## src/rtl/divider_pkg.sv

```systemverilog
// Shared definitions for the iterative divider: operation codes, FSM states
// and iteration bookkeeping.
package divider_pkg;

    typedef enum logic [1:0] {
        FN_DIV  = 2'd0,
        FN_DIVU = 2'd1,
        FN_REM  = 2'd2,
        FN_REMU = 2'd3
    } fn_e;

    typedef enum logic [1:0] {
        IDLE = 2'd0,
        CALC = 2'd1,
        DONE = 2'd2
    } state_e;

    localparam int ITERS = 32;
    localparam int CNT_W = 6;

    function automatic logic fn_is_signed(input fn_e f);
        return (f == FN_DIV) || (f == FN_REM);
    endfunction

    function automatic logic fn_is_rem(input fn_e f);
        return (f == FN_REM) || (f == FN_REMU);
    endfunction

endpackage

```

## src/rtl/divider_adder.sv

```systemverilog
// Generic adder/subtractor; addsub=1 computes a - b via two's complement.
module divider_adder #(
    parameter int WIDTH = 33
) (
    input  logic [WIDTH-1:0] a,
    input  logic [WIDTH-1:0] b,
    input  logic             addsub,
    output logic [WIDTH-1:0] sum
);

    logic [WIDTH-1:0] b_eff;

    assign b_eff = addsub ? ~b : b;
    assign sum   = a + b_eff + WIDTH'(addsub);

endmodule

```

## src/rtl/divider.sv

```systemverilog
// Fixed-latency restoring divider: one quotient bit per CALC cycle, plus one
// final CALC cycle that applies signs and registers the result.
module divider
    import divider_pkg::*;
#(
    parameter int XLEN = 32
) (
    input  logic            clk,
    input  logic            rst,
    input  logic            start,
    input  logic [1:0]      fn,
    input  logic [XLEN-1:0] x,
    input  logic [XLEN-1:0] y,
    output logic            busy,
    output logic            valid,
    output logic [XLEN-1:0] out,
    output logic            zero
);

    state_e           state_q, state_d;
    logic             accept, finish;
    fn_e              fn_in, fn_q;
    logic             in_signed, x_neg, y_neg;
    logic [XLEN-1:0]  x_mag, y_mag;
    logic [XLEN-1:0]  rem_q, quo_q, div_q;
    logic [CNT_W-1:0] count_q;
    logic             q_neg_q, r_neg_q;
    logic [XLEN:0]    shifted, diff;
    logic             borrow;
    logic [XLEN-1:0]  q_res, r_res, result;

    always_ff @(posedge clk or posedge rst) begin
        if (rst) state_q <= IDLE;
        else     state_q <= state_d;
    end

    always_comb begin
        state_d = state_q;
        accept  = 1'b0;
        finish  = 1'b0;
        busy    = 1'b0;
        valid   = 1'b0;
        unique case (state_q)
            IDLE: begin
                if (start) begin
                    state_d = CALC;
                    accept  = 1'b1;
                end
            end
            CALC: begin
                busy = 1'b1;
                if (count_q == CNT_W'(ITERS)) begin
                    state_d = DONE;
                    finish  = 1'b1;
                end
            end
            DONE: begin
                valid   = 1'b1;
                state_d = IDLE;
            end
            default: state_d = IDLE;
        endcase
    end

    // Operands are reduced to magnitudes at capture; signs are reapplied at the end.
    always_comb begin
        fn_in     = fn_e'(fn);
        in_signed = fn_is_signed(fn_in);
        x_neg     = in_signed && x[XLEN-1];
        y_neg     = in_signed && y[XLEN-1];
        x_mag     = x_neg ? -x : x;
        y_mag     = y_neg ? -y : y;
    end

    assign shifted = {rem_q, quo_q[XLEN-1]};

    divider_adder #(
        .WIDTH(XLEN + 1)
    ) u_trial_sub (
        .a     (shifted),
        .b     ({1'b0, div_q}),
        .addsub(1'b1),
        .sum   (diff)
    );

    // Partial remainder stays below the divisor, so the top difference bit is the borrow.
    assign borrow = diff[XLEN];

    always_comb begin
        q_res  = q_neg_q ? -quo_q : quo_q;
        r_res  = r_neg_q ? -rem_q : rem_q;
        result = fn_is_rem(fn_q) ? r_res : q_res;
    end

    always_ff @(posedge clk or posedge rst) begin
        if (rst) begin
            rem_q   <= '0;
            quo_q   <= '0;
            div_q   <= '0;
            count_q <= '0;
            fn_q    <= FN_DIV;
            q_neg_q <= 1'b0;
            r_neg_q <= 1'b0;
            out     <= '0;
            zero    <= 1'b1;
        end else if (accept) begin
            rem_q   <= '0;
            quo_q   <= x_mag;
            div_q   <= y_mag;
            count_q <= '0;
            fn_q    <= fn_in;
            // A zero divisor must yield an all-ones quotient, so never negate it.
            q_neg_q <= (x_neg ^ y_neg) && (y != '0);
            r_neg_q <= x_neg;
        end else if (busy) begin
            if (finish) begin
                out  <= result;
                zero <= (result == '0);
            end else begin
                rem_q   <= borrow ? shifted[XLEN-1:0] : diff[XLEN-1:0];
                quo_q   <= {quo_q[XLEN-2:0], ~borrow};
                count_q <= count_q + CNT_W'(1);
            end
        end
    end

endmodule

```

## config.mk

```make
export PLATFORM = ihp-sg13g2
export DESIGN_NAME = divider
export DESIGN_NICKNAME = d
export VERILOG_FILES = /design/src/rtl/divider_pkg.sv /design/src/rtl/divider_adder.sv /design/src/rtl/divider.sv
export SDC_FILE = /design/constraint.sdc
export NUM_CORES = 1
export LEC_CHECK = 0
export CELL_PAD_IN_SITES_DETAIL_PLACEMENT = 1
export CELL_PAD_IN_SITES_GLOBAL_PLACEMENT = 1
export CORE_ASPECT_RATIO = 1.1
export CORE_MARGIN = 20
export CORE_UTILIZATION = 28
export CTS_CLUSTER_DIAMETER = 50
export DETAILED_ROUTE_END_ITERATION = 6
export DONT_BUFFER_PORTS = 1
export PLACE_DENSITY = 0.64
export SETUP_SLACK_MARGIN = 0.15
export SLEW_MARGIN = 15
export SYNTH_ARGS = -nofsm -noshare
export SYNTH_HDL_FRONTEND = slang
export SYNTH_SLANG_ARGS = --single-unit
```

## constraint.sdc

```tcl
create_clock -name clk -period 2.9 [get_ports clk]
set_input_delay 0.29 -clock clk [delete_from_list [all_inputs] [get_ports clk]]
set_output_delay 0.29 -clock clk [all_outputs]
set_load 0.01 [all_outputs]
```

* Yosys cells after proc, flatten, opt, wreduce, memory -nomap -nowiden *
Cells that the tools add are included.
Widths: inputs -> output; s select.

word-level totals
  logic and storage cells = 67
  bits in registers = 141
  bits of input ports = 69
  output and inout port bits = 35

operators by class
  bitwise logic cells = 4
  add/sub/neg operators = 7
  multiplexer cells = 24
  eq/ne operators = 9
  reduce and logical (&&, ||, !) cells = 13

operator list
  cell                   number
  $mux 32                12
  $neg 32->32            4
  $add 33x1->33 const B  1
  $add 33x33->33         1
  $not 32->33            1
  $logic_not 32->1       1
  $reduce_bool 32->1     1
  $mux 6                 3
  $eq 2x2->1 const B     4
  $add 6x1->6 const B    1
  $eq 6x6->1 const B     1
  $mux 1                 6
  $ne 2x2->1 const B     3
  $logic_not 2->1        2
  $mux 2                 2
  $pmux 2 s2             1
  $reduce_and 2->1       2
  $logic_and 1x1->1      3
  $reduce_and 3->1       1
  $eq 2x1->1 const B     1
  $logic_or 1x1->1       2
  $not 1->1              2
  $reduce_bool 2->1      1
  $xor 1x1->1            1

* Longest topological paths before layout *
Gate-level depths: netlist (run 1).

  depth in word-level cells = 7
  mapped depth = 17
  gate-level depth less buffers = 13

* Hierarchy *
Synthesis (run 1) repeated with hierarchy kept, for this count alone.

second synthesis, totals
  cell total of the unflattened synthesis = 1852
  area, all modules = 24030.1 µm²

modules (own cells, without submodules)
  module         cells each  seq. area each (µm²)  area each (µm²)  times used
  divider        1182        6858.4                17174.4          1
  divider_adder  670         0.0                   6855.7           1

* Worst setup path after synthesis (run 1) *
No wires, ideal clock.

  path kind = input -> register
  start = input x[2]
  end = register quo_q[31]
  data required time = 2.772 ns
  stages = 15
  setup time = 0.128 ns
  arrival = 2.297 ns
  buffers on the path = 2
  slack = 0.475 ns
  cells stage by stage = or4_1 buf_4 or4_1 buf_4 nor4_2 nand4_1 or4_1 or3_1 nor3_2 nand3b_1 nor4_2 nor2b_2 nor2b_1 o21ai_1 o21ai_1

between the ends
  word-level cells in the longest chain between the ends = 3

ends and longest elaborated chain
  element               RTL line        source
  start, declared       divider.sv:12   input logic [XLEN-1:0] x,
  $neg 32->32           divider.sv:71   x_mag = x_neg ? -x : x;
  $mux 32               divider.sv:71
  $mux 32               divider.sv:106  end else if (accept) begin
  end signal, assigned  divider.sv:108  quo_q <= x_mag;
  end signal, assigned  divider.sv:121  quo_q <= {quo_q[XLEN-2:0], ~borrow};
  end, declared         divider.sv:25   logic [XLEN-1:0] rem_q, quo_q, div_q;

Every way passes these cells.
A chain may end at the register's enable or synchronous reset.

* Worst setup path in the final report (run 1) *
  start = register div_q[12]
  end = register rem_q[4]

between the ends
  word-level cells in the longest chain between the ends = 7

ends and longest elaborated chain
  element                 RTL line             source
  start, declared         divider.sv:25
  start signal, assigned  divider.sv:109       div_q <= y_mag;
  $not 32->33             divider_adder.sv:13  assign b_eff = addsub ? ~b : b;
  $add 33x33->33          divider_adder.sv:14  assign sum = a + b_eff + WIDTH'(addsub);
  $add 33x1->33           divider_adder.sv:14
  $mux 32                 divider.sv:120       rem_q <= borrow ? shifted[XLEN-1:0] : diff[XLEN-1:0];
  $mux 32                 divider.sv:116       if (finish) begin
  $mux 32                 divider.sv:115       end else if (busy) begin
  $mux 32                 divider.sv:106
  end signal, assigned    divider.sv:120
  end, declared           divider.sv:25

Every way passes these cells. The select of a mux whose other input is x is not followed.

==> results of run 1 <==
-- layer usage --
metal | GRT usage | wire length, um | up-vias | share of wire
Metal1 | - | - | 5177 | -
Metal2 | 0.180 | 27500 | 4668 | 0.58
Metal3 | 0.0963 | 18700 | 145 | 0.40
Metal4 | 0.000518 | 1050 | 0 | 0.022
Metal5 | 0 | 0 | - | 0
-- power by group through the flow --
stage	clock [mW]	combinational [mW]	sequential [mW]
finish	2.40	6.08	4.72
global route	2.52	6.78	4.84
CTS	2.42	5.98	4.73
detailed placement	0	5.93	4.75
global placement	0	5.75	4.73
floorplan	0	4.74	4.28
-- state kept, by name, summed over array words and instances (netlist names) --
signal,flops
count_q,6
div_q,32
fn_q,1
out,32
q_neg_q,1
quo_q,32
r_neg_q,1
rem_q,32
state_q,2
zero,1
-- layout make-up --
type                    count  area, um^2  area share
clock buffers              49        1500      0.0703
clock inverters            12        65.3     0.00305
inverters                  51         279      0.0131
multi-input cells        1113       11500       0.536
flip-flops and latches    140        6870       0.321
repair buffers            158        1220      0.0569
-- metrics by stage --
step | cell area (um^2) | hold slack [ns] | power [mW] | utilization | instances
after floorplan | 19500 | 0.282 | 9.02 | - | 1435
after global placement | 19600 | 0.304 | 10.5 | 0.287 | 1449
after detailed placement | 19600 | 0.310 | 10.7 | 0.287 | 1449
after CTS | 21200 | 0.00479 | 13.1 | 0.310 | 1510
after global routing | 21400 | 0.00345 | 14.1 | 0.313 | 1523
final | 21400 | 0.0252 | 13.2 | 0.313 | 1523
-- cell families after synthesis --
| kind of cell | after synthesis | synth area share |
|---|---|---|
| buffers and inverters | 182 | 0.0648 |
| AOI/OAI and AO/OA | 280 | 0.135 |
| DFF | 140 | 0.352 |
| xor gates and xnor gates | 153 | 0.114 |
| muxes | 37 | 0.0345 |
| and+or+nand+nor | 643 | 0.299 |
-- timing repair --
| action | CTS | global route |
|---|---|---|
| setup endpoints to repair | 12 | 34 |
| pin swaps | 2 | 15 |
| setup buffers | 0 | 13 |
| gates resized for setup | 1 | 20 |
| hold buffers | 0 | 0 |
-- cell usage in the layout, fill, tap and decap left out, types with 3 or more instances in the layout --
cell type | synthesis | final
nand3_1 | 63 | 63
buf_4 | 2 | 3
a221oi_1 | 11 | 11
nand3b_1 | 6 | 6
dfrbpq_1 | 140 | 136
buf_2 | 11 | 9
or4_1 | 36 | 36
xor2_1 | 53 | 53
nor4_1 | 19 | 14
buf_8 | 0 | 35
nor2b_2 | 1 | 5
a21oi_1 | 65 | 64
xnor2_1 | 100 | 100
nand4_1 | 49 | 49
nand2_1 | 195 | 195
buf_1 | 118 | 144
a21o_1 | 5 | 5
and3_1 | 10 | 9
o21ai_1 | 189 | 189
dfrbpq_2 | 0 | 4
or2_1 | 21 | 21
and4_1 | 3 | 3
nor2_1 | 78 | 77
buf_16 | 0 | 16
and2_1 | 18 | 18
nor3_2 | 1 | 3
nor4_2 | 4 | 9
nand2b_1 | 57 | 57
mux2_1 | 37 | 37
nor3_1 | 38 | 36
nor2b_1 | 34 | 30
a22oi_1 | 10 | 10
or3_1 | 10 | 10
inv_1 | 51 | 62
-- how the worst max path moves through the flow --
stage | slack, ns | start | endpoint
after floorplan | 0.47 | x[2] | quo_q[31]
after global placement | 0.09 | y[0] | q_neg_q
after detailed placement | -0.05 | y[0] | q_neg_q
after CTS | 0.15 | rem_q[7] | rem_q[15]
after global routing | 0.12 | rem_q[0] | zero
final | 0.35 | div_q[12] | rem_q[4]
==> summary.txt, run 1 <==
Critical path
  – Setup slack, reg-to-reg: 0.35 ns
  – Kind of critical path: reg2reg
  – Slowest cell on the critical path: a221oi_1
  – Critical path's largest stage delay: about 0.26 ns
  – Critical Path Start Type: flip-flop
  – Critical Path Most Common Cell: a221oi_1
  – Family with the most delay on the worst path: simple AND/OR/NAND/NOR gates
  – CP Data Required Time: between 3 and 4 ns
  – RR Endpoint: rem_q[4]
  – CP Capture Type: flip-flop
  – R2r worst-path depth: 16
  – CP Depth: 16
  – Critical register-to-register path startpoint: div_q[12]
  – CP Max Fanout: 8
  – Worst Path Buf+Inv: 5
  – Critical Path AT: approximately 2.8 ns
  – Crit path cell chain: inv_1 > a221oi_1 > nand4_1 > a221oi_1 > a221oi_1 > buf_2 > o21ai_1 > and3_2 > a21oi_2 > nor4_1 > nor4_2 > buf_4 > buf_8 > buf_2 > or4_1 > nand4_1

Detailed routing
  – Drt wl/cell: 31.0 um
  – Final ANT Viol Nets: 0
  – WL final: ~47000 um
  – DRT iter0 DRCs: between 400 and 500
  – Routed vias/inst: approximately 6.6
  – First-pass DRT Iterations: 4
  – Drc violations: 0
  – Via count: 9990

Global routing
  – Initial antenna violation count: 0
  – Largest net degree at the start of global routing: 17
  – Tot GR Track Use: 0.0669
  – Vias in the first global route: roughly 10k
  – First-pass GRT wire length: ~72000 um
  – Global route overflow: 0

Finish
  – # fillers: slightly above 5k
  – Area grow syn2layout: 9.77%
  – Antenna cells: 0
  – Nets@finish: 1582
  – Share of cells above drive strength 1: 0.0578

Timing
  – Setup ws final: 0.353 ns
  – Max-fanout violation count: 1
  – Slew margin rel.: 0.862
  – Fin crit share: 0.878
  – Final Hold Fails: 0
  – Final setup fails: 0
  – Max Clk Rate: 0.393 GHz
  – RSZ-0062 raised after global routing: false
  – Slew @ Worst Pin: 0.346 ns
  – Number of max-slew violations in the final report: 0
  – Setup TNS: 0 ns
  – Final worst path period need: 2.55 ns
  – Clock Skew: slightly above 0.01 ns

Clock network
  – Root buf cell: buf_8
  – H-tree depth: 5
  – TritonCTS clock tree: done
  – Clock latency at the later pin of the worst-skew pair: 0.38 ns
  – TritonCTS Buffers: slightly below 50
  – Clock buffer depth: 3
  – Clock Sinks: 140
  – Clock transition at the registers of the reported paths: 0.03 ns

Synth
  – Most common cell in the netlist: nand2_1
  – Synth Cell Area: around 20000 um^2
  – Top cells by area, synth: dfrbpq_1 35%, o21ai_1 8.8%, xnor2_1 7.5%
  – Yosys cell types: 31
  – Synthesized Nets: around 1.5k
  – Post-synthesis sequential area ratio: 0.352
  – YS warnings: 1
  – Flops & latches, synth: 140
  – Cells after synthesis: 1435
  – Proportion of netlist area held by the largest area contributor: 0.352
  – Mean Syn Cell Area: 13.6 um^2
  – Synth top cells by count: 195 x nand2_1, 189 x o21ai_1, 140 x dfrbpq_1
  – Most used DFF post-synth: dfrbpq_1
  – Synth area leader: dfrbpq_1

Die
  – Core region area: 68300 um^2
  – Tap cells: 0
  – IO Count: 104
  – Die X: 291 um
  – Row count: 72
  – Die H: 317 um
  – Initial core utilization: 0.285
  – Die area: about 90000 um^2

Power and ir drop
  – Leakage: 2900 nW
  – Maximum VDD drop: 14.4 mV
  – Seq pwr share: 0.357
  – Clock power share: 0.182
  – Share of power burned in combinational logic: 0.461
  – Power density over the cells: between 600 and 700 nW/um^2
  – Switching part of the total: 0.369
  – Internal Power: roughly 8.3 mW
  – NetSw: 4.87 mW

Outcome
  – Outcome: finished with violations
  – Failing checks: fanout limit

Worst hold path
  – Hold path depth: 2
  – Hold Crit Class: in2reg
  – Worst Hold Path EP: quo_q[0]
  – Origin of the worst min-delay path: x[0]

Run
  – Max Cap Viol: 0

Placed design
  – Placed wire-length estimate: 38400 um
  – Port Buffers: 0
  – Placer Congestion: 0.498
  – Post-place setup slack: -0.0472 ns
Power figures use the tool's default switching activity.
==> inputs of run 2 (changes only) <==
--- a/config.mk
+++ b/config.mk
@@ -7,7 +7,7 @@
 export LEC_CHECK = 0
 export CELL_PAD_IN_SITES_DETAIL_PLACEMENT = 1
 export CELL_PAD_IN_SITES_GLOBAL_PLACEMENT = 1
-export CORE_ASPECT_RATIO = 1.1
+export CORE_ASPECT_RATIO = 1.75
 export CORE_MARGIN = 20
 export CORE_UTILIZATION = 28
 export CTS_CLUSTER_DIAMETER = 50
==> run 2 against run 1 <==
Compared with the run above: the flow still finishes with violations (fanout limit); register-to-register slack worse by 0.02 ns; sequential share of layout area down 1.1 points; setup slack worse by 0.020 ns; global-route usage about the same; critical path type unchanged; largest cell class unchanged; highest routed layer unchanged.
==> summary.txt, run 2 (synthesis gave the netlist of run 1 again) <==
Detailed routing
  – Metal2 wire length: 26900 um (-2.2%)
  – WL final: 47400 um (+0.31%)
  – Drt wl/cell: 31.0 um (-0.15%)
  – First-pass DRT Iterations: 5 (+1)
  – DRT iter0 DRCs: 521 (+22%)
  – Routed vias/inst: 6.49 (-0.99%)
  – Drc violations: 0 (unchanged)
  – Via count: 9937 (-0.53%)
  – Metal3 WL: 19700 um (+5.4%)
  – DR WL Metal4: 775 um (-26%)
  – Final ANT Viol Nets: 0 (unchanged)

Critical path
  – Crit path cell chain: nor2b_1 > a221oi_1 > nand4_1 > a221oi_1 > a221oi_1 > buf_2 > o21ai_1 > and3_1 > a21oi_1 > nor4_1 > nor4_2 > buf_8 > buf_2 > buf_1 > or4_1 > nand3_1
  – CP Data Required Time: 3.08 ns (-0.07 ns)
  – Slowest cell on the critical path: a221oi_1
  – Critical Path Start Type: flip-flop
  – Family with the most delay on the worst path: simple AND/OR/NAND/NOR gates
  – CP Capture Type: flip-flop
  – CP Max Fanout: 8 (unchanged)
  – Kind of critical path: reg2reg
  – Worst Path Buf+Inv: 4 (-1)
  – Critical Path Most Common Cell: a221oi_1
  – Critical Path AT: 2.74 ns (-0.06 ns)
  – Critical path's largest stage delay: 0.30 ns (+0.04 ns)

Finish
  – Final Util: 0.323 (+0.00977)
  – # fillers: 4987 (-1.1%)
  – FF+latch area: 6860 um^2 (-0.11%)
  – Share of cells above drive strength 1: 0.0484 (-0.00941)
  – Area of the multi-input gates: 11400 um^2 (-0.49%)
  – Commonest cells after routing, fill and taps aside: 195 x nand2_1, 189 x o21ai_1, 153 x buf_1, 140 x dfrbpq_1, 100 x xnor2_1
  – Nets@finish: 1589 (+0.44%)
  – Area grow syn2layout: 13.5%
  – Most common cell after layout, fill and taps aside: nand2_1
  – Post-route cell area: 22100 um^2 (+3.4%)
  – Antenna cells: 0 (unchanged)

Die
  – IO Count: 104 (unchanged)
  – Die H: 389 um (+23%)
  – Initial core utilization: 0.284 (-0.000823)
  – Tap cells: 0 (unchanged)
  – Row count: 91 (+26%)
  – Die X: 239 um (-18%)
  – Core region area: 68500 um^2 (+0.29%)
  – Die area: 93100 um^2 (+0.87%)

Global routing
  – First-pass GRT wire length: 72500 um (+0.28%)
  – Global route overflow: 0 (unchanged)
  – Vias in the first global route: 10.3k (+0.13%)
  – Initial antenna violation count: 0 (unchanged)
  – Largest net degree at the start of global routing: 17 (unchanged)
  – Tot GR Track Use: 0.0672 (+0.000331)

Timing
  – Number of max-slew violations in the final report: 0 (unchanged)
  – Slew margin rel.: 0.856 (-0.00626)
  – Final setup fails: 0 (unchanged)
  – Final worst path period need: 2.57 ns (+0.0196 ns)
  – Fin Hold WS: 0.111 ns (+0.0861 ns)
  – Max Clk Rate: 0.390 GHz (-0.76%)
  – Slew @ Worst Pin: 0.362 ns (+0.0157 ns)
  – Fin crit share: 0.885 (+0.00676)
  – Final Hold Fails: 0 (unchanged)
  – Max-fanout violation count: 1 (unchanged)
  – Setup TNS: 0 ns (unchanged)
  – Clock Skew: 0.00742 ns (-0.00267 ns)
  – RSZ-0062 raised after global routing: false

Placed design
  – Placer Congestion: 0.496 (-0.28%)
  – Port Buffers: 0 (unchanged)
  – Placed wire-length estimate: 38900 um (+1.5%)
  – Post-DP Area: 19700 um^2 (+0.57%)

Clock network
  – Root buf cell: buf_16
  – TritonCTS Buffers: 49 (unchanged)
  – H-tree depth: 5 (unchanged)
  – Clock buffer depth: 3 (unchanged)
  – Clock transition at the registers of the reported paths: 0.02 ns (about the same)
  – Clock Sinks: 140 (unchanged)
  – TritonCTS clock tree: done
  – Clock latency at the later pin of the worst-skew pair: 0.30 ns (-0.08 ns)

Power and ir drop
  – Clock power share: 0.235 (+0.053)
  – Power, Total: 14.1 mW (+6.7%)
  – NetSw: 4.90 mW (+0.62%)
  – Maximum VDD drop: 9.21 mV (-36%)
  – Share of power burned in combinational logic: 0.433 (-0.028)
  – Seq pwr share: 0.332 (-0.025)
  – Power density over the cells: 637 nW/um^2 (+3.2%)
  – Switching part of the total: 0.348 (-0.0210)
  – Internal Power: 9.18 mW (+10%)
  – Leakage: 2890 nW (-0.27%)

Worst hold path
  – Hold Crit Class: in2reg

Outcome
  – Outcome: finished with violations
  – Failing checks: fanout limit

Run
  – Max Cap Viol: 0 (unchanged)
-- run 2: metrics by stage --
stage | cells | setup WS (ns)
2_1_floorplan | 1435 | 0.475
3_3_place_gp | 1461 | 0.189
3_5_place_dp | 1461 | 0.116
6_report | 1530 | 0.333
4_1_cts | 1522 | 0.196
5_1_grt | 1530 | 0.154
-- run 2: area by class of cell --
type	instances	area share
Multi-Input combinational cell	1113	0.515
Sequential cell	140	0.310
Clock buffer	49	0.101
Timing Repair Buffer	165	0.0584
Inverter	51	0.0127
Clock inverter	12	0.00295
-- run 2: layer usage --
metal,GRT usage,vias to the layer above,share of wire
Metal5,0,-,0
Metal4,0.000184,0,0.016
Metal3,0.100,144,0.42
Metal2,0.176,4608,0.57
Metal1,-,5185,-
-- run 2: power by group through the flow --
| stage | Clock (mW) | Sequential, mW | Combinational, mW |
|---|---|---|---|
| floorplan | 0 | 4.28 | 4.74 |
| global placement | 0 | 4.67 | 5.83 |
| detailed placement | 0 | 4.70 | 6.01 |
| CTS | 3.34 | 4.69 | 6.04 |
| global route | 3.45 | 4.79 | 6.83 |
| finish | 3.31 | 4.67 | 6.10 |
-- run 2: worst reg2reg max path, stage by stage (launching register included) --
cell and delay, ns:
dfrbpq_1 0.26, nor2b_1 0.11, a221oi_1 0.17, nand4_1 0.15
a221oi_1 0.30, a221oi_1 0.19, buf_2 0.13, o21ai_1 0.09
and3_1 0.16, a21oi_1 0.05, nor4_1 0.21, nor4_2 0.09
buf_8 0.10, buf_2 0.10, buf_1 0.11, or4_1 0.19
nand3_1 0.04
-- run 2: worst paths after layout --
| check | from | to | slack (ns) | cells past startpoint |
|---|---|---|---|---|
| max in group asynchronous | rst | out[28] | 1.88 | 4 |
| setup reg to reg | div_q[11] | rem_q[13] | 0.33 | 16 |
| hold / removal | x[0] | quo_q[0] | 0.11 | 2 |
| hold reg to reg | out[17] | out[17] | 0.31 | 2 |
| min in group asynchronous | rst | quo_q[0] | 0.21 | 1 |
| setup / recovery | div_q[11] | rem_q[13] | 0.33 | 16 |
-- run 2: repair_timing --
action | in CTS | in global routing
setup endpoints to repair | 0 | 30
hold buffers | 0 | 0
gates resized for setup | 0 | 8
setup buffers | 0 | 8
